==> src/rtl/positron_layer_serializer_pkg.sv <==
// Shared posit-layer definitions: serializer FSM encoding and index sizing helper.
package posit_defines;

    typedef enum logic {
        SER_COLLECT = 1'b0,
        SER_STREAM  = 1'b1
    } serializer_state_t;

    // Ceiling log2; returns 0 for values <= 1.
    function automatic int log2(input int value);
        int r;
        r = 0;
        for (int i = 0; i < 31; i++) begin
            if ((1 << i) < value) begin
                r = i + 1;
            end
        end
        return r;
    endfunction

endpackage

==> src/rtl/positron_layer_serializer_if.sv <==
// Lane-side capture bus plus the serial output stream of one positron layer.
interface positron_layer_serializer_if #(
    parameter int POSIT_WIDTH = 4,
    parameter int NB_POSITRON = 16
);
    // Handshake: a beat transfers on a rising clk edge where valid (rts) and
    // ready (rtr) are both high; once raised, valid and its payload hold
    // stable until that transfer and ready never gates whether valid rises.
    logic [NB_POSITRON-1:0]             rts_i;
    logic [NB_POSITRON-1:0]             eow_i;
    logic [NB_POSITRON*POSIT_WIDTH-1:0] posit_i;
    logic [NB_POSITRON-1:0]             rtr_o;
    logic                               rtr_i;
    logic                               rts_o;
    logic                               sow_o;
    logic                               eow_o;
    logic [POSIT_WIDTH-1:0]             posit_o;

    modport master (
        output rts_i, eow_i, posit_i, rtr_i,
        input  rtr_o, rts_o, sow_o, eow_o, posit_o
    );

    modport slave (
        input  rts_i, eow_i, posit_i, rtr_i,
        output rtr_o, rts_o, sow_o, eow_o, posit_o
    );

endinterface

==> src/rtl/positron_layer_serializer.sv <==
// Captures one end-of-window posit per upstream positron, then replays the
// layer as a sow/eow-framed serial window, one posit per beat.
module positron_layer_serializer
    import posit_defines::*;
#(
    parameter int POSIT_WIDTH = 4,
    parameter int NB_POSITRON = 16
) (
    input  logic                       clk,
    input  logic                       rst_n,
    positron_layer_serializer_if.slave bus,
    output serializer_state_t          state_dbg
);

    localparam int IDX_W = (log2(NB_POSITRON) > 1) ? log2(NB_POSITRON) : 1;
    localparam logic [IDX_W-1:0] LAST_IDX = IDX_W'(NB_POSITRON - 1);

    serializer_state_t        state_q, state_d;
    logic [NB_POSITRON-1:0]   flag_q, flag_d;
    logic [NB_POSITRON-1:0]   cap;
    logic [IDX_W-1:0]         idx_q, idx_d;
    logic [POSIT_WIDTH-1:0]   buf_q [NB_POSITRON];
    logic                     streaming;
    logic                     last_beat;

    assign streaming = (state_q == SER_STREAM);
    assign last_beat = (idx_q == LAST_IDX);

    // A lane is only accepted while collecting and not yet captured this window.
    assign cap = streaming ? '0 : (bus.rts_i & ~flag_q);

    always_comb begin
        state_d = state_q;
        flag_d  = flag_q;
        idx_d   = idx_q;
        case (state_q)
            SER_COLLECT: begin
                flag_d = flag_q | cap;
                if (&flag_d) begin
                    state_d = SER_STREAM;
                    idx_d   = '0;
                end
            end
            SER_STREAM: begin
                if (bus.rtr_i) begin
                    if (last_beat) begin
                        flag_d  = '0;
                        idx_d   = '0;
                        state_d = SER_COLLECT;
                    end else begin
                        idx_d = idx_q + 1'b1;
                    end
                end
            end
            default: begin
                state_d = SER_COLLECT;
                flag_d  = '0;
                idx_d   = '0;
            end
        endcase
    end

    always_ff @(posedge clk or negedge rst_n) begin
        if (!rst_n) begin
            state_q <= SER_COLLECT;
            flag_q  <= '0;
            idx_q   <= '0;
        end else begin
            state_q <= state_d;
            flag_q  <= flag_d;
            idx_q   <= idx_d;
        end
    end

    always_ff @(posedge clk or negedge rst_n) begin
        if (!rst_n) begin
            for (int k = 0; k < NB_POSITRON; k++) begin
                buf_q[k] <= '0;
            end
        end else begin
            for (int k = 0; k < NB_POSITRON; k++) begin
                if (cap[k]) begin
                    buf_q[k] <= bus.posit_i[k*POSIT_WIDTH +: POSIT_WIDTH];
                end
            end
        end
    end

    // Outputs decode registered state only, so they cannot retract under rtr_i.
    assign bus.rtr_o   = streaming ? '0 : ~flag_q;
    assign bus.rts_o   = streaming;
    assign bus.sow_o   = streaming && (idx_q == '0);
    assign bus.eow_o   = streaming && last_beat;
    assign bus.posit_o = streaming ? buf_q[idx_q] : '0;
    assign state_dbg   = state_q;

    // Upstream positrons only present a result at the end of their window.
    assert property (@(posedge clk) disable iff (!rst_n)
        ((bus.rts_i & ~bus.eow_i) == '0));

endmodule

==> src/flat_wrapper.sv <==
// flat-port wrapper written by rule: the top's interface ports become plain ports
module positron_layer_serializer_flat import posit_defines::*;
#(
    parameter int POSIT_WIDTH = 4,
    parameter int NB_POSITRON = 16
)
  (clk, rst_n, state_dbg, bus_rts_i, bus_eow_i, bus_posit_i, bus_rtr_i, bus_rtr_o, bus_rts_o, bus_sow_o, bus_eow_o, bus_posit_o);
  positron_layer_serializer_if #(.POSIT_WIDTH(POSIT_WIDTH), .NB_POSITRON(NB_POSITRON)) bus_i ();
  input  logic clk;
  input  logic rst_n;
  output serializer_state_t state_dbg;
  input wire logic [$bits(bus_i.rts_i)-1:0] bus_rts_i;
  input wire logic [$bits(bus_i.eow_i)-1:0] bus_eow_i;
  input wire logic [$bits(bus_i.posit_i)-1:0] bus_posit_i;
  input wire logic [$bits(bus_i.rtr_i)-1:0] bus_rtr_i;
  output wire logic [$bits(bus_i.rtr_o)-1:0] bus_rtr_o;
  output wire logic [$bits(bus_i.rts_o)-1:0] bus_rts_o;
  output wire logic [$bits(bus_i.sow_o)-1:0] bus_sow_o;
  output wire logic [$bits(bus_i.eow_o)-1:0] bus_eow_o;
  output wire logic [$bits(bus_i.posit_o)-1:0] bus_posit_o;
  assign bus_i.rts_i = bus_rts_i;
  assign bus_i.eow_i = bus_eow_i;
  assign bus_i.posit_i = bus_posit_i;
  assign bus_i.rtr_i = bus_rtr_i;
  assign bus_rtr_o = bus_i.rtr_o;
  assign bus_rts_o = bus_i.rts_o;
  assign bus_sow_o = bus_i.sow_o;
  assign bus_eow_o = bus_i.eow_o;
  assign bus_posit_o = bus_i.posit_o;
  positron_layer_serializer #(.POSIT_WIDTH(POSIT_WIDTH), .NB_POSITRON(NB_POSITRON)) u_core (.clk(clk), .rst_n(rst_n), .bus(bus_i), .state_dbg(state_dbg));
endmodule
==> config.mk <==
export PLATFORM = ihp-sg13g2
export DESIGN_NAME = positron_layer_serializer_flat
export DESIGN_NICKNAME = d
export VERILOG_FILES = /design/src/rtl/positron_layer_serializer_pkg.sv /design/src/rtl/positron_layer_serializer_if.sv /design/src/rtl/positron_layer_serializer.sv /design/src/flat_wrapper.sv
export SDC_FILE = /design/constraint.sdc
export NUM_CORES = 1
export LEC_CHECK = 0
export ABC_AREA = 1
export ABC_CLOCK_PERIOD_IN_PS = 1000
export BUFFER_PORTS_ARGS = -buffer_cell sg13g2_buf_2
export CAP_MARGIN = 20
export CORE_ASPECT_RATIO = 0.5
export CORE_MARGIN = 30
export CORE_UTILIZATION = 49
export CTS_BUF_LIST = sg13g2_buf_8
export DETAILED_ROUTE_END_ITERATION = 8
export GPL_TIMING_DRIVEN = 0
export PLACE_DENSITY = 0.87
export SETUP_SLACK_MARGIN = 0.4
export SYNTH_ARGS = -nofsm -noshare
export SYNTH_HDL_FRONTEND = slang
export SYNTH_SLANG_ARGS = --single-unit
==> constraint.sdc <==
create_clock -name clk -period 1 [get_ports clk]
set_clock_uncertainty 0.15 [all_clocks]
set_input_delay 0.05 -clock clk [delete_from_list [all_inputs] [get_ports clk]]
set_output_delay 0.05 -clock clk [all_outputs]
set_load 0.01 [all_outputs]
==> ihp-sg13g2_excerpts/config.mk <==
# Excerpt of ihp-sg13g2/config.mk
# A value set with ?= is a default, which the design's own settings replace.
export DONT_USE_CELLS += \
sg13g2_lgcp_1 \
sg13g2_sighold \
sg13g2_slgcp_1 \
sg13g2_dfrbp_2
export CORE_MARGIN ?= 17.5
export PLACE_DENSITY ?= 0.65
export MIN_ROUTING_LAYER    ?= Metal2
export MAX_ROUTING_LAYER    ?= Metal5
==> ihp-sg13g2_excerpts/tech.lef <==
# Excerpt of ihp-sg13g2/lef/sg13g2_tech.lef
LAYER Metal2
  TYPE ROUTING ;
  DIRECTION VERTICAL ;
  PITCH 0.48 ;
  WIDTH 0.20 ;
END Metal2
LAYER Metal3
  TYPE ROUTING ;
  DIRECTION HORIZONTAL ;
  PITCH 0.42 ;
  WIDTH 0.20 ;
END Metal3
LAYER Metal4
  TYPE ROUTING ;
  DIRECTION VERTICAL ;
  PITCH 0.48 ;
  WIDTH 0.20 ;
END Metal4
LAYER Metal5
  TYPE ROUTING ;
  DIRECTION HORIZONTAL ;
  PITCH 0.42 ;
  WIDTH 0.20 ;
END Metal5
# Excerpt of ihp-sg13g2/lef/sg13g2_stdcell.lef
SITE CoreSite
  CLASS CORE ;
  SIZE 0.48 BY 3.78 ;
END CoreSite
==> ihp-sg13g2_excerpts/setRC.tcl <==
# Excerpt of ihp-sg13g2/setRC.tcl
# kohm/um and pF/um, for estimates until the routed wires are extracted.
set_layer_rc -layer Metal2 -resistance 2.53519E-03 -capacitance 1.69121E-04
set_layer_rc -layer Metal3 -resistance 1.54329E-03 -capacitance 1.82832E-04
set_layer_rc -layer Metal4 -resistance 6.31424E-04 -capacitance 1.66454E-04
set_layer_rc -layer Metal5 -resistance 6.84051E-04 -capacitance 8.57431E-05
set_wire_rc -signal -resistance 2.07259E-03 -capacitance 1.73072E-04
set_wire_rc -clock -resistance 2.48603E-03 -capacitance 1.44812E-04
==> ihp-sg13g2_excerpts/cells.lib <==
/* Excerpt of the cell library that the flow read, with its values unchanged. Cells: for some kinds
   of gate, the type with the most instances after synthesis of run 1. Some cells of the worst setup
   path after layout of run 1 are included. Delay tables are given for some arcs of that path, cut
   to the rows and columns near its slews and loads. Other cells, attributes and tables are omitted.
   */
/* ihp-sg13g2/lib/sg13g2_stdcell_typ_1p20V_25C.lib */
library (sg13g2_stdcell_typ_1p20V_25C) {
  delay_model : table_lookup;
  capacitive_load_unit (1,pf);
  leakage_power_unit : "1pW";
  time_unit : "1ns";
  voltage_unit : "1V";
  input_threshold_pct_fall : 50;
  input_threshold_pct_rise : 50;
  nom_temperature : 25;
  nom_voltage : 1.2;
  output_threshold_pct_fall : 50;
  output_threshold_pct_rise : 50;
  slew_lower_threshold_pct_fall : 20;
  slew_lower_threshold_pct_rise : 20;
  slew_upper_threshold_pct_fall : 80;
  slew_upper_threshold_pct_rise : 80;
  operating_conditions (sg13g2_stdcell_typ_1p20V_25C) {
    process : 1;
    temperature : 25;
    voltage : 1.2;
  }
  lu_table_template (TIMING_DELAY_7x7ds1) {
    variable_1 : input_net_transition;
    variable_2 : total_output_net_capacitance;
  }
  cell (sg13g2_a21oi_2) {
    area : 14.5152;
    pin (Y) {
      direction : "output";
      function : "!((A1*A2)+B1)";
      timing () {
        related_pin : "A1";
        timing_sense : negative_unate;
        timing_type : combinational;
        cell_rise (TIMING_DELAY_7x7ds1) {
          index_1 ("0.0186, 0.0966");
          index_2 ("0.001, 0.0468");
          values ( \
            "0.0426892, 0.17852", \
            "0.0672979, 0.210893" \
          );
        }
      }
    }
    pin (A1) {
      direction : "input";
      capacitance : 0.00581304;
    }
    pin (A2) {
      direction : "input";
      capacitance : 0.00608028;
    }
    pin (B1) {
      direction : "input";
      capacitance : 0.00564011;
    }
  }
  cell (sg13g2_buf_8) {
    area : 23.5872;
    pin (X) {
      direction : "output";
      function : "A";
      timing () {
        related_pin : "A";
        timing_sense : positive_unate;
        timing_type : combinational;
        cell_rise (TIMING_DELAY_7x7ds1) {
          index_1 ("0.0186, 0.0966");
          index_2 ("0.001, 0.1872");
          values ( \
            "0.0558704, 0.128711", \
            "0.0936785, 0.167695" \
          );
        }
      }
    }
    pin (A) {
      direction : "input";
      capacitance : 0.00856578;
    }
  }
  cell (sg13g2_dfrbpq_1) {
    area : 48.9888;
    cell_leakage_power : 510.516;
    pin (Q) {
      direction : "output";
      function : "IQ";
    }
    pin (CLK) {
      direction : "input";
      capacitance : 0.00276968;
    }
    pin (D) {
      direction : "input";
      capacitance : 0.00141962;
    }
    pin (RESET_B) {
      direction : "input";
      capacitance : 0.00508666;
    }
    ff (IQ,IQN) {
      clear : "RESET_B'";
      clocked_on : "CLK";
      next_state : "D";
    }
  }
  cell (sg13g2_dfrbpq_2) {
    area : 50.8032;
    pin (Q) {
      direction : "output";
      function : "IQ";
      timing () {
        related_pin : "CLK";
        timing_sense : non_unate;
        timing_type : rising_edge;
        cell_rise (TIMING_DELAY_7x7ds1) {
          index_1 ("0.0186, 0.0966");
          index_2 ("0.001, 0.0468, 0.078");
          values ( \
            "0.167479, 0.239245, 0.282804", \
            "0.205028, 0.276785, 0.320311" \
          );
        }
      }
    }
    pin (CLK) {
      direction : "input";
      capacitance : 0.00277906;
    }
    pin (D) {
      direction : "input";
      capacitance : 0.00142328;
    }
    pin (RESET_B) {
      direction : "input";
      capacitance : 0.00513072;
    }
    ff (IQ,IQN) {
      clear : "RESET_B'";
      clocked_on : "CLK";
      next_state : "D";
    }
  }
  cell (sg13g2_inv_1) {
    area : 5.4432;
    pin (Y) {
      direction : "output";
      function : "!(A)";
      timing () {
        related_pin : "A";
        timing_sense : negative_unate;
        timing_type : combinational;
        cell_fall (TIMING_DELAY_7x7ds1) {
          index_1 ("0.0186, 0.0966");
          index_2 ("0.001, 0.0234");
          values ( \
            "0.0198838, 0.0721482", \
            "0.0396842, 0.11785" \
          );
        }
      }
    }
    pin (A) {
      direction : "input";
      capacitance : 0.00286745;
    }
  }
  cell (sg13g2_mux2_1) {
    area : 18.144;
    cell_leakage_power : 246.339;
    pin (X) {
      direction : "output";
      function : "(!S*A0)+(S*A1)";
    }
    pin (A0) {
      direction : "input";
      capacitance : 0.00278055;
    }
    pin (A1) {
      direction : "input";
      capacitance : 0.00288461;
    }
    pin (S) {
      direction : "input";
      capacitance : 0.00505031;
    }
  }
  cell (sg13g2_nand2_1) {
    area : 7.2576;
    cell_leakage_power : 81.2456;
    pin (Y) {
      direction : "output";
      function : "!(A*B)";
      timing () {
        related_pin : "A";
        timing_sense : negative_unate;
        timing_type : combinational;
        cell_fall (TIMING_DELAY_7x7ds1) {
          index_1 ("0.0186, 0.0966, 0.174");
          index_2 ("0.001, 0.0234");
          values ( \
            "0.0301493, 0.124142", \
            "0.0529312, 0.165599", \
            "0.0657727, 0.201198" \
          );
        }
      }
    }
    pin (A) {
      direction : "input";
      capacitance : 0.00288593;
    }
    pin (B) {
      direction : "input";
      capacitance : 0.00297812;
    }
  }
  cell (sg13g2_nor2_1) {
    area : 7.2576;
    cell_leakage_power : 82.9235;
    pin (Y) {
      direction : "output";
      function : "!(A+B)";
      timing () {
        related_pin : "B";
        timing_sense : negative_unate;
        timing_type : combinational;
        cell_rise (TIMING_DELAY_7x7ds1) {
          index_1 ("0.0186, 0.0966");
          index_2 ("0.001, 0.0234");
          values ( \
            "0.0354437, 0.167884", \
            "0.0583183, 0.203188" \
          );
        }
      }
    }
    pin (A) {
      direction : "input";
      capacitance : 0.00304068;
    }
    pin (B) {
      direction : "input";
      capacitance : 0.00291906;
    }
  }
  cell (sg13g2_nor2_2) {
    area : 10.8864;
    pin (Y) {
      direction : "output";
      function : "!(A+B)";
      timing () {
        related_pin : "A";
        timing_sense : negative_unate;
        timing_type : combinational;
        cell_rise (TIMING_DELAY_7x7ds1) {
          index_1 ("0.0186, 0.0966, 0.174");
          index_2 ("0.001, 0.0234, 0.039");
          values ( \
            "0.0393946, 0.106203, 0.15156", \
            "0.0627281, 0.136898, 0.183051", \
            "0.0745904, 0.16073, 0.209575" \
          );
        }
      }
    }
    pin (A) {
      direction : "input";
      capacitance : 0.00580332;
    }
    pin (B) {
      direction : "input";
      capacitance : 0.00560432;
    }
  }
}
**The excerpt's cells in the synthesized netlist of run 1**

Cells by type:

| cell type | number | area (um^2) |
|---|---|---|
| dfrbpq_1 | 85 | 4164.0 |
| mux2_1 | 63 | 1143.1 |
| nand2_1 | 61 | 442.7 |
| nor2_1 | 46 | 333.8 |
| a21oi_2 | 10 | 145.2 |
| inv_1 | 9 | 49.0 |
| nor2_2 | 6 | 65.3 |
| buf_8 | 1 | 23.6 |
| types not in the excerpt (16) | 106 | 1093.6 |
| all cells | 387 | 7460.3 |

**Slew, load and delay along the final worst setup path of run 1**

Loads are pin plus wire capacitance. Wire resistance can move a delay away from a plain table lookup.

- Path type: register -> output
- Launch clock arrival: 0.2300 ns

Arcs:

| cell type | timing arc | edge in and out | wire delay to the input (ns) | input slew (ns) | fanout | load (pF) | cell delay (ns) | arrival at the output (ns) |
|---|---|---|---|---|---|---|---|---|
| dfrbpq_2 | CLK->Q | rise->rise | 0.0000 | 0.0329 | 6 | 0.0417 | 0.2378 | 0.4677 |
| inv_1 | A->Y | rise->fall | 0.0005 | 0.0943 | 1 | 0.0123 | 0.0780 | 0.5462 |
| nor2_2 | A->Y | fall->rise | 0.0003 | 0.0578 | 2 | 0.0183 | 0.1054 | 0.6519 |
| buf_2 | A->X | rise->rise | 0.0002 | 0.0923 | 1 | 0.0105 | 0.1062 | 0.7583 |
| buf_8 | A->X | rise->rise | 0.0001 | 0.0351 | 4 | 0.0307 | 0.0753 | 0.8337 |
| nand2_1 | A->Y | rise->fall | 0.0004 | 0.0286 | 1 | 0.0079 | 0.0626 | 0.8968 |
| nand3_1 | B->Y | fall->rise | 0.0001 | 0.0578 | 1 | 0.0090 | 0.0688 | 0.9657 |
| nor2_1 | A->Y | rise->fall | 0.0002 | 0.0605 | 1 | 0.0069 | 0.0558 | 1.0216 |
| nor2_1 | B->Y | fall->rise | 0.0001 | 0.0392 | 1 | 0.0046 | 0.0631 | 1.0848 |
| nand2_1 | A->Y | rise->fall | 0.0000 | 0.0578 | 1 | 0.0122 | 0.0930 | 1.1778 |
| a21oi_2 | A1->Y | fall->rise | 0.0002 | 0.0836 | 1 | 0.0066 | 0.0805 | 1.2585 |
| buf_2 | A->X | rise->rise | 0.0001 | 0.0555 | 1 | 0.0192 | 0.1016 | 1.3602 |

- Arrival: 1.3606 ns
- Data required time: 0.8000 ns
- Slack: -0.5606 ns

==> flow_summary.html, run 1 <==
<table>
<tr><th>Metric</th><th>Value</th></tr>
<tr><th colspan="2">STA</th></tr>
<tr><td>Max-slew violations</td><td>0</td></tr>
<tr><td>Max-fanout violation count</td><td>1</td></tr>
<tr><td>Number of hold violations in the final report</td><td>81</td></tr>
<tr><td>Min Tclk post-route</td><td>1560 ps</td></tr>
<tr><td>Max Clk Rate</td><td>641 MHz</td></tr>
<tr><td>RSZ-0062 raised after global routing</td><td>true</td></tr>
<tr><td>Pin slew with the least headroom to its limit</td><td>259 ps</td></tr>
<tr><td>Final period util</td><td>156%</td></tr>
<tr><td>Post-route worst setup slack</td><td>-561 ps</td></tr>
<tr><td>Max transition margin</td><td>89.7%</td></tr>
<tr><td>Post-route setup TNS</td><td>-27980 ps</td></tr>
<tr><td>Final hold slack</td><td>-142 ps</td></tr>
<tr><td>Final setup violation count</td><td>109</td></tr>
<tr><th colspan="2">CTS</th></tr>
<tr><td>Clock buffers created by TritonCTS</td><td>17</td></tr>
<tr><td>Sinks on the clock net</td><td>85</td></tr>
<tr><td>H-tree lvl count</td><td>4</td></tr>
<tr><td>Clock insertion delay at the later pin of the skew report</td><td>230 ps</td></tr>
<tr><td>Clk root buf</td><td>sg13g2_buf_8</td></tr>
<tr><td>Clock tree from TritonCTS</td><td>built</td></tr>
<tr><td>Bufs on Longest Clock Path</td><td>2</td></tr>
<tr><td>Clock-pin slew on the worst setup and hold paths</td><td>30 ps</td></tr>
<tr><th colspan="2">GRT</th></tr>
<tr><td>Antenna violations before repair</td><td>0</td></tr>
<tr><td>Most utilized layer in the global route result</td><td>Metal2</td></tr>
<tr><td>Metal4 Resource Use GR</td><td>0.686%</td></tr>
<tr><td>Total global routing overflow</td><td>0</td></tr>
<tr><td>GR Util Metal2</td><td>21.8%</td></tr>
<tr><td>Global-route wire length before repair</td><td>30.8 mm</td></tr>
<tr><td>Metal3 demand-to-capacity share in global routing</td><td>11.6%</td></tr>
<tr><td>Via count of the first global-routing pass</td><td>3824</td></tr>
<tr><td>Largest net degree at the start of global routing</td><td>17</td></tr>
<tr><td>Aggregate global-route resource usage</td><td>8.22%</td></tr>
<tr><th colspan="2">Min path</th></tr>
<tr><td>Endpoint of the worst hold-timing path</td><td>u_core.buf_q[53]</td></tr>
<tr><td>Worst Hold Path Cells</td><td>2</td></tr>
<tr><td>Type of the worst min-delay path</td><td>in -&gt; reg</td></tr>
<tr><td>Launch point of the worst hold path</td><td>bus_posit_i[9]</td></tr>
<tr><th colspan="2">Synth</th></tr>
<tr><td>Average cell area after synthesis</td><td>19.3 um2</td></tr>
<tr><td>Summed instance area of the synthesized netlist</td><td>7460 um2</td></tr>
<tr><td>Number of different library cells in the post-synthesis netlist</td><td>24</td></tr>
<tr><td>Gate Count Post-Synth</td><td>387</td></tr>
<tr><td>Yosys warning count</td><td>1</td></tr>
<tr><td>Net Count, Synth</td><td>486</td></tr>
<tr><td>Most common cell in the netlist</td><td>sg13g2_dfrbpq_1</td></tr>
<tr><td>Top area cells in the synthesized netlist</td><td>sg13g2_dfrbpq_1 (56%), sg13g2_mux2_1 (15%), sg13g2_nand2_1 (5.9%)</td></tr>
<tr><td>Top_reg_cell synth</td><td>sg13g2_dfrbpq_1</td></tr>
<tr><td>Yosys reg bits</td><td>85</td></tr>
<tr><td>Fraction of post-synthesis cell area in the top cell type by area</td><td>55.8%</td></tr>
<tr><td>Cell type with the largest total area after synthesis</td><td>sg13g2_dfrbpq_1</td></tr>
<tr><td>Synth cell count leaders</td><td>sg13g2_dfrbpq_1 (85), sg13g2_mux2_1 (63), sg13g2_nand2_1 (61)</td></tr>
<tr><td>Sequential cell area fraction in the yosys report</td><td>55.8%</td></tr>
<tr><th colspan="2">Critical path</th></tr>
<tr><td>Critical path startpoint category</td><td>register</td></tr>
<tr><td>Setup slack of the worst register-to-register path</td><td>-510 ps</td></tr>
<tr><td>Critical path capture point type</td><td>output port</td></tr>
<tr><td>Max stage delay on crit path</td><td>240 ps</td></tr>
<tr><td>Critical setup path kind</td><td>reg -&gt; out</td></tr>
<tr><td>Signal arrival time at the worst endpoint</td><td>1360 ps</td></tr>
<tr><td>Highest fanout seen on the critical path</td><td>6</td></tr>
<tr><td>R2r worst-path depth</td><td>12</td></tr>
<tr><td>Worst path cell trace</td><td>inv_1 -&gt; nor2_2 -&gt; buf_2 -&gt; buf_8 -&gt; nand2_1 -&gt; nand3_1 -&gt; nor2_1 -&gt; nor2_1 -&gt; nand2_1 -&gt; a21oi_2 -&gt; buf_2</td></tr>
<tr><td>Cell type of the slowest stage on the worst timing path</td><td>sg13g2_dfrbpq_2</td></tr>
<tr><td>Worst reg2reg endpoint</td><td>u_core.idx_q[1]</td></tr>
<tr><td>Data required time at the worst endpoint</td><td>800 ps</td></tr>
<tr><td>Launch point of the worst reg-to-reg path</td><td>u_core.bus.rts_o</td></tr>
<tr><th colspan="2">Placement</th></tr>
<tr><td>Instance area after placement</td><td>8910 um2</td></tr>
<tr><td>GPL Wtd Cong</td><td>0.492</td></tr>
<tr><td>Buffers on Ports</td><td>106</td></tr>
<tr><td>Detailed placement HPWL</td><td>15.7 mm</td></tr>
<tr><th colspan="2">Drt</th></tr>
<tr><td>WL/cell</td><td>43.4 um</td></tr>
<tr><td>Routed wire length on Metal4</td><td>3.34 mm</td></tr>
<tr><td>Detailed-routed wire length on Metal3</td><td>9.78 mm</td></tr>
<tr><td>Number of DRC markers after the initial detailed-route iteration</td><td>513</td></tr>
<tr><td>Total Routed Length</td><td>26.2 mm</td></tr>
<tr><td>Pre-Repair DR Iteration Count</td><td>4</td></tr>
<tr><td>Wire length on Metal2</td><td>12.8 mm</td></tr>
<tr><td>DRC violation count after routing</td><td>0</td></tr>
<tr><td>Routed via count</td><td>4383</td></tr>
<tr><td>Post-detailed-route count of antenna-violating nets</td><td>0</td></tr>
<tr><td>Drt via density</td><td>7.26</td></tr>
<tr><th colspan="2">Status</th></tr>
<tr><td>Result of the run</td><td>complete, but fails checks</td></tr>
<tr><td>Violated checks</td><td>hold timing, fanout limit, setup timing</td></tr>
<tr><th colspan="2">Cells and area</th></tr>
<tr><td>Layout filler cell count</td><td>532</td></tr>
<tr><td>Signed area change from the synthesized netlist to the final layout</td><td>44.4%</td></tr>
<tr><td>Layout Cell Area excl Fill</td><td>10800 um2</td></tr>
<tr><td>Final antenna diode count</td><td>0</td></tr>
<tr><td>Share of final-layout standard cells stronger than drive strength 1</td><td>49.5%</td></tr>
<tr><td>Final net count</td><td>690</td></tr>
<tr><th colspan="2">Floorplanning</th></tr>
<tr><td>Number of cell rows</td><td>23</td></tr>
<tr><td>Number of top-level pins</td><td>123</td></tr>
<tr><td>Starting density of the core</td><td>49.3%</td></tr>
<tr><td>Tapcells</td><td>0</td></tr>
<tr><td>Die area</td><td>34500 um2</td></tr>
<tr><td>Core area</td><td>15100 um2</td></tr>
<tr><td>Height of the die</td><td>147 um</td></tr>
<tr><td>Horizontal extent of the die</td><td>235 um</td></tr>
<tr><th colspan="2">Pwr</th></tr>
<tr><td>Combinational share of power</td><td>41.5%</td></tr>
<tr><td>Switching component of the power</td><td>5330 uW</td></tr>
<tr><td>Internal power</td><td>12000 uW</td></tr>
<tr><td>Proportion of power drawn by flip-flops and latches</td><td>45.4%</td></tr>
<tr><td>Switching fraction of total power</td><td>30.8%</td></tr>
<tr><td>Cell area power density</td><td>1610 nW/um2</td></tr>
<tr><td>LEAKAGE</td><td>0.403 uW</td></tr>
<tr><td>Max IR drop VDD</td><td>25000 uV</td></tr>
<tr><td>Clock Power Share</td><td>13.1%</td></tr>
<tr><th colspan="2">Run</th></tr>
<tr><td>Maximum Capacitance Violations</td><td>0</td></tr>
</table>
-- power groups by stage --
stage	logic (uW)	clock network, uW	registers, uW
after global routing	7470	2380	7940
after CTS	6090	2210	7720
after global placement	4560	0	7710
after floorplan	3330	0	7500
after detailed placement	4850	0	7740
final	7190	2280	7870
-- area by class of cell --
class / count / area, um2 / share of cell area, %
buffer: 15 / 397 / 3.69
clock buffer: 17 / 401 / 3.72
clock inverter: 15 / 81.6 / 0.758
inverter: 12 / 109 / 1.01
multi-input combinational: 275 / 3350 / 31.1
sequential: 85 / 4170 / 38.7
timing repair buffer: 185 / 2270 / 21.0
-- how the worst max path moves through the flow --
stage	startpoint	to	slack (ps)	cells after the start
after floorplan	u_core.bus.rts_o	u_core.idx_q[2]	-50	10
after global placement	rst_n	u_core.flag_q[1]	-450	1
after detailed placement	u_core.idx_q[2]	u_core.flag_q[0]	-600	10
after CTS	u_core.idx_q[0]	bus_posit_o[3]	-400	9
after global routing	u_core.idx_q[0]	bus_posit_o[0]	-620	11
final	u_core.idx_q[0]	bus_posit_o[0]	-560	11
-- critical path: cells and delay by family, from the launching register on --
kind / cells / cell delay [ps]
and+or+nand+nor: 6 / 450
buffers and inverters: 4 / 370
DFF: 1 / 240
AOI/OAI and AO/OA: 1 / 80
-- what timing repair did --
action	4_1_cts	5_1_grt
pin swaps	36	30
setup buffers	30	22
gates cloned	0	0
endpoints found under the hold margin	80	81
endpoints found under the setup margin	147	110
resized for setup	109	41
-- routing by layer --
layer   vias to the layer above  share of wire, %
Metal1                     1829                 -
Metal2                     2123                49
Metal3                      406                37
Metal4                       25                13
Metal5                        -              0.84
-- sequential cells by signal (all words and copies together) (netlist names) --
register          count
u_core.buf_q         64
u_core.flag_q        16
u_core.bus.rts_o      1
u_core.idx_q          4
-- cells by family after synthesis --
logic type / share of synthesized area (%)
simple gates: 15.9
compound gates: 8.70
flops: 55.8
mux: 15.3
buf+inv: 4.30
-- stage by stage --
stage,total power [uW],hold WS [ps],utilization [%],std cells,setup slack [ps]
after floorplan,10800,-2.99,-,387,-48.7
after global placement,12300,78.7,57.5,493,-448
after detailed placement,12600,93.0,58.8,520,-603
after CTS,16000,-162,67.9,582,-398
after global routing,17800,-160,71.1,604,-621
final,17300,-142,71.1,604,-561
-- placed cells by master (no fill, tap or decap), types with 4 or more instances in the layout --
master / synthesis / layout
sg13g2_buf_2: 5 / 120
sg13g2_dfrbpq_1: 85 / 82
sg13g2_mux2_1: 63 / 63
sg13g2_buf_8: 1 / 44
sg13g2_a21oi_2: 10 / 36
sg13g2_nor2_2: 6 / 35
sg13g2_nand2_1: 61 / 35
sg13g2_buf_1: 3 / 32
sg13g2_nand2_2: 2 / 28
sg13g2_inv_1: 9 / 19
sg13g2_nand3_1: 19 / 19
sg13g2_nor2_1: 46 / 17
sg13g2_buf_16: 2 / 13
sg13g2_a22oi_1: 13 / 13
sg13g2_a21oi_1: 37 / 11
sg13g2_buf_4: 4 / 8
sg13g2_nand4_1: 5 / 5
sg13g2_inv_2: 2 / 4
Note: power is estimated with default switching activity, not from simulation.
==> run 2: changes to the inputs <==
--- a/config.mk
+++ b/config.mk
@@ -9,7 +9,7 @@
 export ABC_CLOCK_PERIOD_IN_PS = 1000
 export BUFFER_PORTS_ARGS = -buffer_cell sg13g2_buf_2
 export CAP_MARGIN = 20
-export CORE_ASPECT_RATIO = 0.5
+export CORE_ASPECT_RATIO = 2
 export CORE_MARGIN = 30
 export CORE_UTILIZATION = 49
 export CTS_BUF_LIST = sg13g2_buf_8
==> flow_summary.html, run 2 (synthesis gave the netlist of run 1 again) <==
<table>
<tr><th>Metric</th><th>Value</th></tr>
<tr><th colspan="2">Critical path</th></tr>
<tr><td>Critical setup path kind</td><td>reg -&gt; out</td></tr>
<tr><td>Data required time at the worst endpoint</td><td>800 ps</td></tr>
<tr><td>Signal arrival time at the worst endpoint</td><td>1290 ps</td></tr>
<tr><td>Max stage delay on crit path</td><td>210 ps</td></tr>
<tr><td>Critical Path Stages</td><td>10</td></tr>
<tr><td>Setup slack of the worst register-to-register path</td><td>-320 ps</td></tr>
<tr><td>Number of buffer and inverter instances along the worst setup path</td><td>3</td></tr>
<tr><td>Worst Setup EP</td><td>bus_posit_o[0]</td></tr>
<tr><td>Origin of the worst setup path</td><td>u_core.idx_q[1]</td></tr>
<tr><td>Cell type of the slowest stage on the worst timing path</td><td>sg13g2_dfrbpq_2</td></tr>
<tr><td>Critical path startpoint category</td><td>register</td></tr>
<tr><td>Worst path cell trace</td><td>buf_2 -&gt; nor2_2 -&gt; buf_1 -&gt; nand2_1 -&gt; nand3_1 -&gt; nor2_1 -&gt; nor2_1 -&gt; nand2_2 -&gt; a21oi_2 -&gt; buf_2</td></tr>
<tr><td>Critical path capture point type</td><td>output port</td></tr>
<tr><td>Cell family with most CP delay</td><td>simple AND/OR/NAND/NOR gates</td></tr>
<tr><td>R2r worst-path depth</td><td>11</td></tr>
<tr><td>Launch point of the worst reg-to-reg path</td><td>u_core.bus.rts_o</td></tr>
<tr><td>Worst reg2reg endpoint</td><td>u_core.idx_q[0]</td></tr>
<tr><td>Highest fanout seen on the critical path</td><td>5</td></tr>
<tr><th colspan="2">Pwr</th></tr>
<tr><td>Combinational share of power</td><td>40.1%</td></tr>
<tr><td>Cell area power density</td><td>1560 nW/um2</td></tr>
<tr><td>Total power consumption of the routed design</td><td>16600 uW</td></tr>
<tr><td>Internal power</td><td>11800 uW</td></tr>
<tr><td>Switching fraction of total power</td><td>29.1%</td></tr>
<tr><td>Clock Power Share</td><td>13.1%</td></tr>
<tr><td>Proportion of power drawn by flip-flops and latches</td><td>46.8%</td></tr>
<tr><td>Switching component of the power</td><td>4830 uW</td></tr>
<tr><td>Max IR drop VDD</td><td>13200 uV</td></tr>
<tr><td>LEAKAGE</td><td>0.398 uW</td></tr>
<tr><th colspan="2">Drt</th></tr>
<tr><td>Post-detailed-route count of antenna-violating nets</td><td>0</td></tr>
<tr><td>DRC violation count after routing</td><td>0</td></tr>
<tr><td>WL/cell</td><td>37.6 um</td></tr>
<tr><td>Routed via count</td><td>3906</td></tr>
<tr><td>Drt via density</td><td>6.62</td></tr>
<tr><td>Total Routed Length</td><td>22.2 mm</td></tr>
<tr><td>Number of DRC markers after the initial detailed-route iteration</td><td>290</td></tr>
<tr><td>Pre-Repair DR Iteration Count</td><td>5</td></tr>
<tr><th colspan="2">STA</th></tr>
<tr><td>Final setup violation count</td><td>107</td></tr>
<tr><td>Max-slew violations</td><td>0</td></tr>
<tr><td>Min Tclk post-route</td><td>1490 ps</td></tr>
<tr><td>Max-fanout violation count</td><td>1</td></tr>
<tr><td>Final period util</td><td>149%</td></tr>
<tr><td>Final hold slack</td><td>-141 ps</td></tr>
<tr><td>Post-route worst setup slack</td><td>-492 ps</td></tr>
<tr><td>Pin slew with the least headroom to its limit</td><td>177 ps</td></tr>
<tr><td>Max transition margin</td><td>92.9%</td></tr>
<tr><td>Max Clk Rate</td><td>670 MHz</td></tr>
<tr><td>RSZ-0062 raised after global routing</td><td>true</td></tr>
<tr><td>Number of hold violations in the final report</td><td>77</td></tr>
<tr><th colspan="2">Floorplanning</th></tr>
<tr><td>Height of the die</td><td>235 um</td></tr>
<tr><td>Core area</td><td>15100 um2</td></tr>
<tr><td>Horizontal extent of the die</td><td>147 um</td></tr>
<tr><td>Number of top-level pins</td><td>123</td></tr>
<tr><td>Tapcells</td><td>0</td></tr>
<tr><td>Number of cell rows</td><td>46</td></tr>
<tr><td>Die area</td><td>34500 um2</td></tr>
<tr><td>Starting density of the core</td><td>49.4%</td></tr>
<tr><th colspan="2">Cells and area</th></tr>
<tr><td>Most common cell after layout, fill and taps aside</td><td>sg13g2_buf_2</td></tr>
<tr><td>Share of final-layout standard cells stronger than drive strength 1</td><td>50.7%</td></tr>
<tr><td>Register ranked first by flip-flop count</td><td>u_core.buf_q</td></tr>
<tr><td>Number of flip-flops in the largest register</td><td>64</td></tr>
<tr><td>Layout filler cell count</td><td>583</td></tr>
<tr><td>Register area</td><td>4170 um2</td></tr>
<tr><td>Largest regs</td><td>u_core.buf_q: 64 flops, u_core.flag_q: 16 flops, u_core.idx_q: 4 flops</td></tr>
<tr><td>Final net count</td><td>680</td></tr>
<tr><td>Footprint of the multi-input gates</td><td>3340 um2</td></tr>
<tr><td>Leading cell types in the layout, fill and taps excluded</td><td>sg13g2_buf_2 (120), sg13g2_dfrbpq_1 (81), sg13g2_mux2_1 (63)</td></tr>
<tr><td>Final antenna diode count</td><td>0</td></tr>
<tr><td>Signed area change from the synthesized netlist to the final layout</td><td>42.5%</td></tr>
<tr><th colspan="2">CTS</th></tr>
<tr><td>Clock insertion delay at the later pin of the skew report</td><td>230 ps</td></tr>
<tr><td>Clk root buf</td><td>sg13g2_buf_8</td></tr>
<tr><td>Clock-pin slew on the worst setup and hold paths</td><td>30 ps</td></tr>
<tr><td>Clock tree from TritonCTS</td><td>built</td></tr>
<tr><td>Clock buffers created by TritonCTS</td><td>17</td></tr>
<tr><td>Sinks on the clock net</td><td>85</td></tr>
<tr><td>H-tree lvl count</td><td>4</td></tr>
<tr><td>Bufs on Longest Clock Path</td><td>2</td></tr>
<tr><th colspan="2">Placement</th></tr>
<tr><td>Buffers on Ports</td><td>106</td></tr>
<tr><td>Detailed placement HPWL</td><td>15.5 mm</td></tr>
<tr><td>GPL Wtd Cong</td><td>0.585</td></tr>
<tr><td>Post-place setup slack</td><td>-626 ps</td></tr>
<tr><th colspan="2">GRT</th></tr>
<tr><td>Antenna violations before repair</td><td>0</td></tr>
<tr><td>Total global routing overflow</td><td>0</td></tr>
<tr><td>Via count of the first global-routing pass</td><td>3895</td></tr>
<tr><td>Global-route wire length before repair</td><td>29.7 mm</td></tr>
<tr><td>Largest net degree at the start of global routing</td><td>17</td></tr>
<tr><td>Aggregate global-route resource usage</td><td>8.25%</td></tr>
<tr><th colspan="2">Status</th></tr>
<tr><td>Violated checks</td><td>hold timing, fanout limit, setup timing</td></tr>
<tr><td>Result of the run</td><td>complete, but fails checks</td></tr>
<tr><th colspan="2">Run</th></tr>
<tr><td>Maximum Capacitance Violations</td><td>0</td></tr>
<tr><th colspan="2">Min path</th></tr>
<tr><td>Type of the worst min-delay path</td><td>in -&gt; reg</td></tr>
</table>
==> run 2: cell types whose count changed in the layout (fill, tap and decap cells not counted), sizes merged <==
cell         before  now
inv              27   23
dlygate4sd3       0    4
buf             217  203
==> run 2: layout make-up <==
cell class	count	share of cell area (%)
sequential	85	39.2
multi-input combinational	275	31.4
timing repair buffer	175	20.4
clock buffer	17	3.77
buffer	15	3.62
inverter	12	1.01
clock inverter	11	0.563
==> run 2: layer usage <==
layer | global-route usage, % | vias up | routed length (um)
Metal5 | 0 | - | 0
Metal4 | 0.817 | 2 | 1750
Metal3 | 14.0 | 201 | 10300
Metal2 | 18.8 | 1891 | 10200
Metal1 | - | 1812 | -
==> run 2: stage by stage <==
step	TNS, ps	std cells	cell area [um2]	utilization, %
after global routing	-24770	590	10600	70.4
after floorplan	-233	387	7750	-
after detailed placement	-34300	520	8910	59.0
after global placement	-41780	493	8710	57.7
final	-19470	590	10600	70.4
after CTS	-13860	574	10300	67.9
==> run 2: worst min-delay path by stage <==
stage	from	endpoint	slack, ps	cells past startpoint
4_1_cts	bus_posit_i[7]	u_core.buf_q[59]	-150	2
3_3_place_gp	bus_posit_i[48]	u_core.buf_q[12]	80	3
2_1_floorplan	rst_n	u_core.buf_q[0]	-3	0
6_report	bus_posit_i[39]	u_core.buf_q[27]	-140	2
3_5_place_dp	bus_posit_i[48]	u_core.buf_q[12]	80	3
5_1_grt	bus_posit_i[37]	u_core.buf_q[25]	-160	2
==> run 2: worst reg2reg max path, stage by stage, from the launching register on <==
cell	delay [ps]
sg13g2_dfrbpq_2	230
sg13g2_inv_8	50
sg13g2_buf_16	70
sg13g2_buf_16	70
sg13g2_a21oi_2	70
sg13g2_nor2_2	100
sg13g2_nand2_2	60
sg13g2_nor2_2	60
sg13g2_nand2_2	100
sg13g2_nand2_2	90
sg13g2_nand2_1	90
sg13g2_nand2_1	50
==> run 2: repair_timing <==
item | in CTS | in global routing
hold endpoints to repair | 80 | 79
cloned | 0 | 0
setup endpoints to repair | 186 | 132
setup buffers | 26 | 12
pin swaps | 38 | 29
gates resized for setup | 122 | 36
==> run 2: power groups by stage <==
stage          clock network, uW  logic [uW]  registers, uW
2_1_floorplan                  0        3330           7500
3_3_place_gp                   0        4600           7700
3_5_place_dp                   0        4860           7730
4_1_cts                     2170        6030           7720
5_1_grt                     2310        7070           7890
6_report                    2170        6650           7780
==> run 3: changes to the inputs <==
--- a/config.mk
+++ b/config.mk
@@ -5,7 +5,6 @@
 export SDC_FILE = /design/constraint.sdc
 export NUM_CORES = 1
 export LEC_CHECK = 0
-export ABC_AREA = 1
 export ABC_CLOCK_PERIOD_IN_PS = 1000
 export BUFFER_PORTS_ARGS = -buffer_cell sg13g2_buf_2
 export CAP_MARGIN = 20
==> flow_summary.html, run 3 <==
<table>
<tr><th>Metric</th><th>Value</th></tr>
<tr><th colspan="2">CTS</th></tr>
<tr><td>Clock buffers created by TritonCTS</td><td>17</td></tr>
<tr><td>Clock tree from TritonCTS</td><td>built</td></tr>
<tr><td>Clock-pin slew on the worst setup and hold paths</td><td>30 ps</td></tr>
<tr><td>Clock insertion delay at the later pin of the skew report</td><td>230 ps</td></tr>
<tr><td>Bufs on Longest Clock Path</td><td>2</td></tr>
<tr><td>H-tree lvl count</td><td>4</td></tr>
<tr><td>Sinks on the clock net</td><td>85</td></tr>
<tr><td>Clk root buf</td><td>sg13g2_buf_8</td></tr>
<tr><th colspan="2">Critical path</th></tr>
<tr><td>Critical path capture point type</td><td>output port</td></tr>
<tr><td>Critical path startpoint category</td><td>register</td></tr>
<tr><td>Highest fanout seen on the critical path</td><td>5</td></tr>
<tr><td>Critical setup path kind</td><td>reg -&gt; out</td></tr>
<tr><td>Launch point of the worst reg-to-reg path</td><td>u_core.bus.rts_o</td></tr>
<tr><td>Signal arrival time at the worst endpoint</td><td>1350 ps</td></tr>
<tr><td>Data required time at the worst endpoint</td><td>800 ps</td></tr>
<tr><td>Origin of the worst setup path</td><td>u_core.idx_q[0]</td></tr>
<tr><th colspan="2">Drt</th></tr>
<tr><td>Number of DRC markers after the initial detailed-route iteration</td><td>361</td></tr>
<tr><td>DRC violation count after routing</td><td>0</td></tr>
<tr><td>Drt via density</td><td>7.06</td></tr>
<tr><td>Total Routed Length</td><td>23.7 mm</td></tr>
<tr><td>Pre-Repair DR Iteration Count</td><td>5</td></tr>
<tr><td>Routed via count</td><td>3790</td></tr>
<tr><td>Detailed-routed wire length on Metal3</td><td>9.01 mm</td></tr>
<tr><td>Post-detailed-route count of antenna-violating nets</td><td>0</td></tr>
<tr><td>Wire length on Metal2</td><td>12.5 mm</td></tr>
<tr><td>WL/cell</td><td>44.1 um</td></tr>
<tr><td>Routed wire length on Metal4</td><td>2.12 mm</td></tr>
<tr><th colspan="2">Floorplanning</th></tr>
<tr><td>Height of the die</td><td>236 um</td></tr>
<tr><td>Starting density of the core</td><td>49.8%</td></tr>
<tr><td>Horizontal extent of the die</td><td>148 um</td></tr>
<tr><td>Number of top-level pins</td><td>123</td></tr>
<tr><td>Core area</td><td>15200 um2</td></tr>
<tr><td>Number of cell rows</td><td>46</td></tr>
<tr><td>Die area</td><td>34800 um2</td></tr>
<tr><td>Tapcells</td><td>0</td></tr>
<tr><th colspan="2">Synth</th></tr>
<tr><td>Number of different library cells in the post-synthesis netlist</td><td>30</td></tr>
<tr><td>Top_reg_cell synth</td><td>sg13g2_dfrbpq_1</td></tr>
<tr><td>Most common cell in the netlist</td><td>sg13g2_dfrbpq_1</td></tr>
<tr><td>Cell type with the largest total area after synthesis</td><td>sg13g2_dfrbpq_1</td></tr>
<tr><td>Yosys warning count</td><td>1</td></tr>
<tr><td>Sequential cell area fraction in the yosys report</td><td>55.1%</td></tr>
<tr><td>Top area cells in the synthesized netlist</td><td>sg13g2_dfrbpq_1 (55%), sg13g2_mux2_1 (17%), sg13g2_mux4_1 (5.5%)</td></tr>
<tr><td>Yosys reg bits</td><td>85</td></tr>
<tr><td>Gate Count Post-Synth</td><td>327</td></tr>
<tr><td>Summed instance area of the synthesized netlist</td><td>7560 um2</td></tr>
<tr><td>Average cell area after synthesis</td><td>23.1 um2</td></tr>
<tr><td>Fraction of post-synthesis cell area in the top cell type by area</td><td>55.1%</td></tr>
<tr><td>Net Count, Synth</td><td>426</td></tr>
<tr><td>Synth cell count leaders</td><td>sg13g2_dfrbpq_1 (85), sg13g2_mux2_1 (71), sg13g2_nor2_1 (35)</td></tr>
<tr><th colspan="2">Pwr</th></tr>
<tr><td>Cell area power density</td><td>1710 nW/um2</td></tr>
<tr><td>Switching component of the power</td><td>5310 uW</td></tr>
<tr><td>LEAKAGE</td><td>0.402 uW</td></tr>
<tr><td>Internal power</td><td>13500 uW</td></tr>
<tr><td>Proportion of power drawn by flip-flops and latches</td><td>41.8%</td></tr>
<tr><td>Max IR drop VDD</td><td>20000 uV</td></tr>
<tr><td>Clock Power Share</td><td>12.0%</td></tr>
<tr><td>Combinational share of power</td><td>46.2%</td></tr>
<tr><td>Switching fraction of total power</td><td>28.3%</td></tr>
<tr><th colspan="2">GRT</th></tr>
<tr><td>Aggregate global-route resource usage</td><td>8.36%</td></tr>
<tr><td>Total global routing overflow</td><td>0</td></tr>
<tr><td>Largest net degree at the start of global routing</td><td>17</td></tr>
<tr><td>Antenna violations before repair</td><td>0</td></tr>
<tr><td>Global-route wire length before repair</td><td>29.8 mm</td></tr>
<tr><td>Via count of the first global-routing pass</td><td>3616</td></tr>
<tr><th colspan="2">Min path</th></tr>
<tr><td>Launch point of the worst hold path</td><td>bus_posit_i[48]</td></tr>
<tr><td>Type of the worst min-delay path</td><td>in -&gt; reg</td></tr>
<tr><th colspan="2">STA</th></tr>
<tr><td>RSZ-0062 raised after global routing</td><td>true</td></tr>
<tr><td>Max-fanout violation count</td><td>1</td></tr>
<tr><td>Pin slew with the least headroom to its limit</td><td>460 ps</td></tr>
<tr><td>Final period util</td><td>155%</td></tr>
<tr><td>Max Clk Rate</td><td>644 MHz</td></tr>
<tr><td>Final setup violation count</td><td>107</td></tr>
<tr><td>Final hold slack</td><td>-143 ps</td></tr>
<tr><td>Post-route worst setup slack</td><td>-554 ps</td></tr>
<tr><td>Post-route setup TNS</td><td>-36150 ps</td></tr>
<tr><td>Max-slew violations</td><td>0</td></tr>
<tr><td>Min Tclk post-route</td><td>1550 ps</td></tr>
<tr><td>Max transition margin</td><td>81.7%</td></tr>
<tr><td>Number of hold violations in the final report</td><td>81</td></tr>
<tr><th colspan="2">Cells and area</th></tr>
<tr><td>Most common cell after layout, fill and taps aside</td><td>sg13g2_buf_2</td></tr>
<tr><td>Final antenna diode count</td><td>0</td></tr>
<tr><td>Leading cell types in the layout, fill and taps excluded</td><td>sg13g2_buf_2 (115), sg13g2_dfrbpq_1 (80), sg13g2_mux2_1 (71)</td></tr>
<tr><td>Share of final-layout standard cells stronger than drive strength 1</td><td>50.7%</td></tr>
<tr><td>Final net count</td><td>623</td></tr>
<tr><td>Largest regs</td><td>u_core.buf_q: 64 flops, u_core.flag_q: 16 flops, u_core.idx_q: 4 flops</td></tr>
<tr><td>Signed area change from the synthesized netlist to the final layout</td><td>45.1%</td></tr>
<tr><td>Share of the core filled with cells</td><td>72.2%</td></tr>
<tr><td>Number of flip-flops in the largest register</td><td>64</td></tr>
<tr><td>Register ranked first by flip-flop count</td><td>u_core.buf_q</td></tr>
<tr><td>Layout filler cell count</td><td>544</td></tr>
<tr><th colspan="2">Status</th></tr>
<tr><td>Result of the run</td><td>complete, but fails checks</td></tr>
<tr><td>Violated checks</td><td>hold timing, fanout limit, setup timing</td></tr>
<tr><th colspan="2">Placement</th></tr>
<tr><td>GPL Wtd Cong</td><td>0.570</td></tr>
<tr><td>Detailed placement HPWL</td><td>15.9 mm</td></tr>
<tr><td>Buffers on Ports</td><td>106</td></tr>
<tr><th colspan="2">Run</th></tr>
<tr><td>Maximum Capacitance Violations</td><td>0</td></tr>
</table>
[run 3: repair_timing]
item	4_1_cts	5_1_grt
setup endpoints to repair	192	150
pin swaps	14	22
resized for setup	97	52
setup buffers	27	13
hold endpoints to repair	85	82
[run 3: final cells by class]
type | count | area (um2) | share of cell area, %
inverter | 1 | 34.5 | 0.314
clock buffer | 17 | 401 | 3.65
timing repair buffer | 178 | 2640 | 24.0
buffer | 14 | 363 | 3.31
clock inverter | 15 | 81.6 | 0.744
sequential | 85 | 4170 | 38.0
multi-input combinational | 227 | 3280 | 29.9
[run 3: kinds of logic (layout without fill, tap and decap cells)]
group | count (synthesis) | in the layout | share of synthesized area (%)
AND/OR/NAND/NOR | 102 | 102 | 12.3
multiplexers | 82 | 82 | 22.6
buffers and inverters | 15 | 225 | 3.84
flip-flops | 85 | 85 | 55.1
XOR/XNOR | 4 | 4 | 0.768
AO/OA/AOI/OAI | 39 | 39 | 5.49
[run 3: final timing paths]
check                                   end  slack, ps  depth (start not counted)
max                          bus_posit_o[2]       -550                          8
min                        u_core.buf_q[12]       -140                          2
max reg2reg                u_core.buf_q[17]       -400                         10
min reg2reg                u_core.buf_q[36]        170                          1
max in group asynchronous  u_core.buf_q[61]        360                          4
min in group asynchronous   u_core.idx_q[2]        -10                          2
[run 3: layer usage]
layer / track usage, % / share of wire, % / vias to the layer above
Metal2: 22.7 / 53 / 1901
Metal3: 11.4 / 38 / 237
Metal5: 0 / 0.0042 / -
Metal1: - / - / 1650
Metal4: 0.643 / 9.0 / 2
[run 3: worst max-delay path, stage by stage, from the launching register on]
cell             delay, ps
sg13g2_dfrbpq_2        200
sg13g2_buf_8            80
sg13g2_buf_16           80
sg13g2_buf_16           70
sg13g2_mux2_1          150
sg13g2_mux4_1          170
sg13g2_nand4_1         140
sg13g2_o21ai_1         100
sg13g2_buf_2           130
[run 3: power groups by stage]
stage	logic (uW)	clock network [uW]	registers (uW)
finish	8660	2260	7850
global route	9050	2390	7950
CTS	7120	2210	7750
detailed placement	5590	0	7780
global placement	5290	0	7690
floorplan	3960	0	7510
[run 3: per-stage QoR]
stage	total power (uW)	setup slack [ps]	cells	instance area (um2)
global placement	13000	-489	433	8660
global route	19400	-617	537	11000
detailed placement	13400	-827	459	8850
floorplan	11500	6.09	327	7690
finish	18800	-554	537	11000
CTS	17100	-509	518	10200
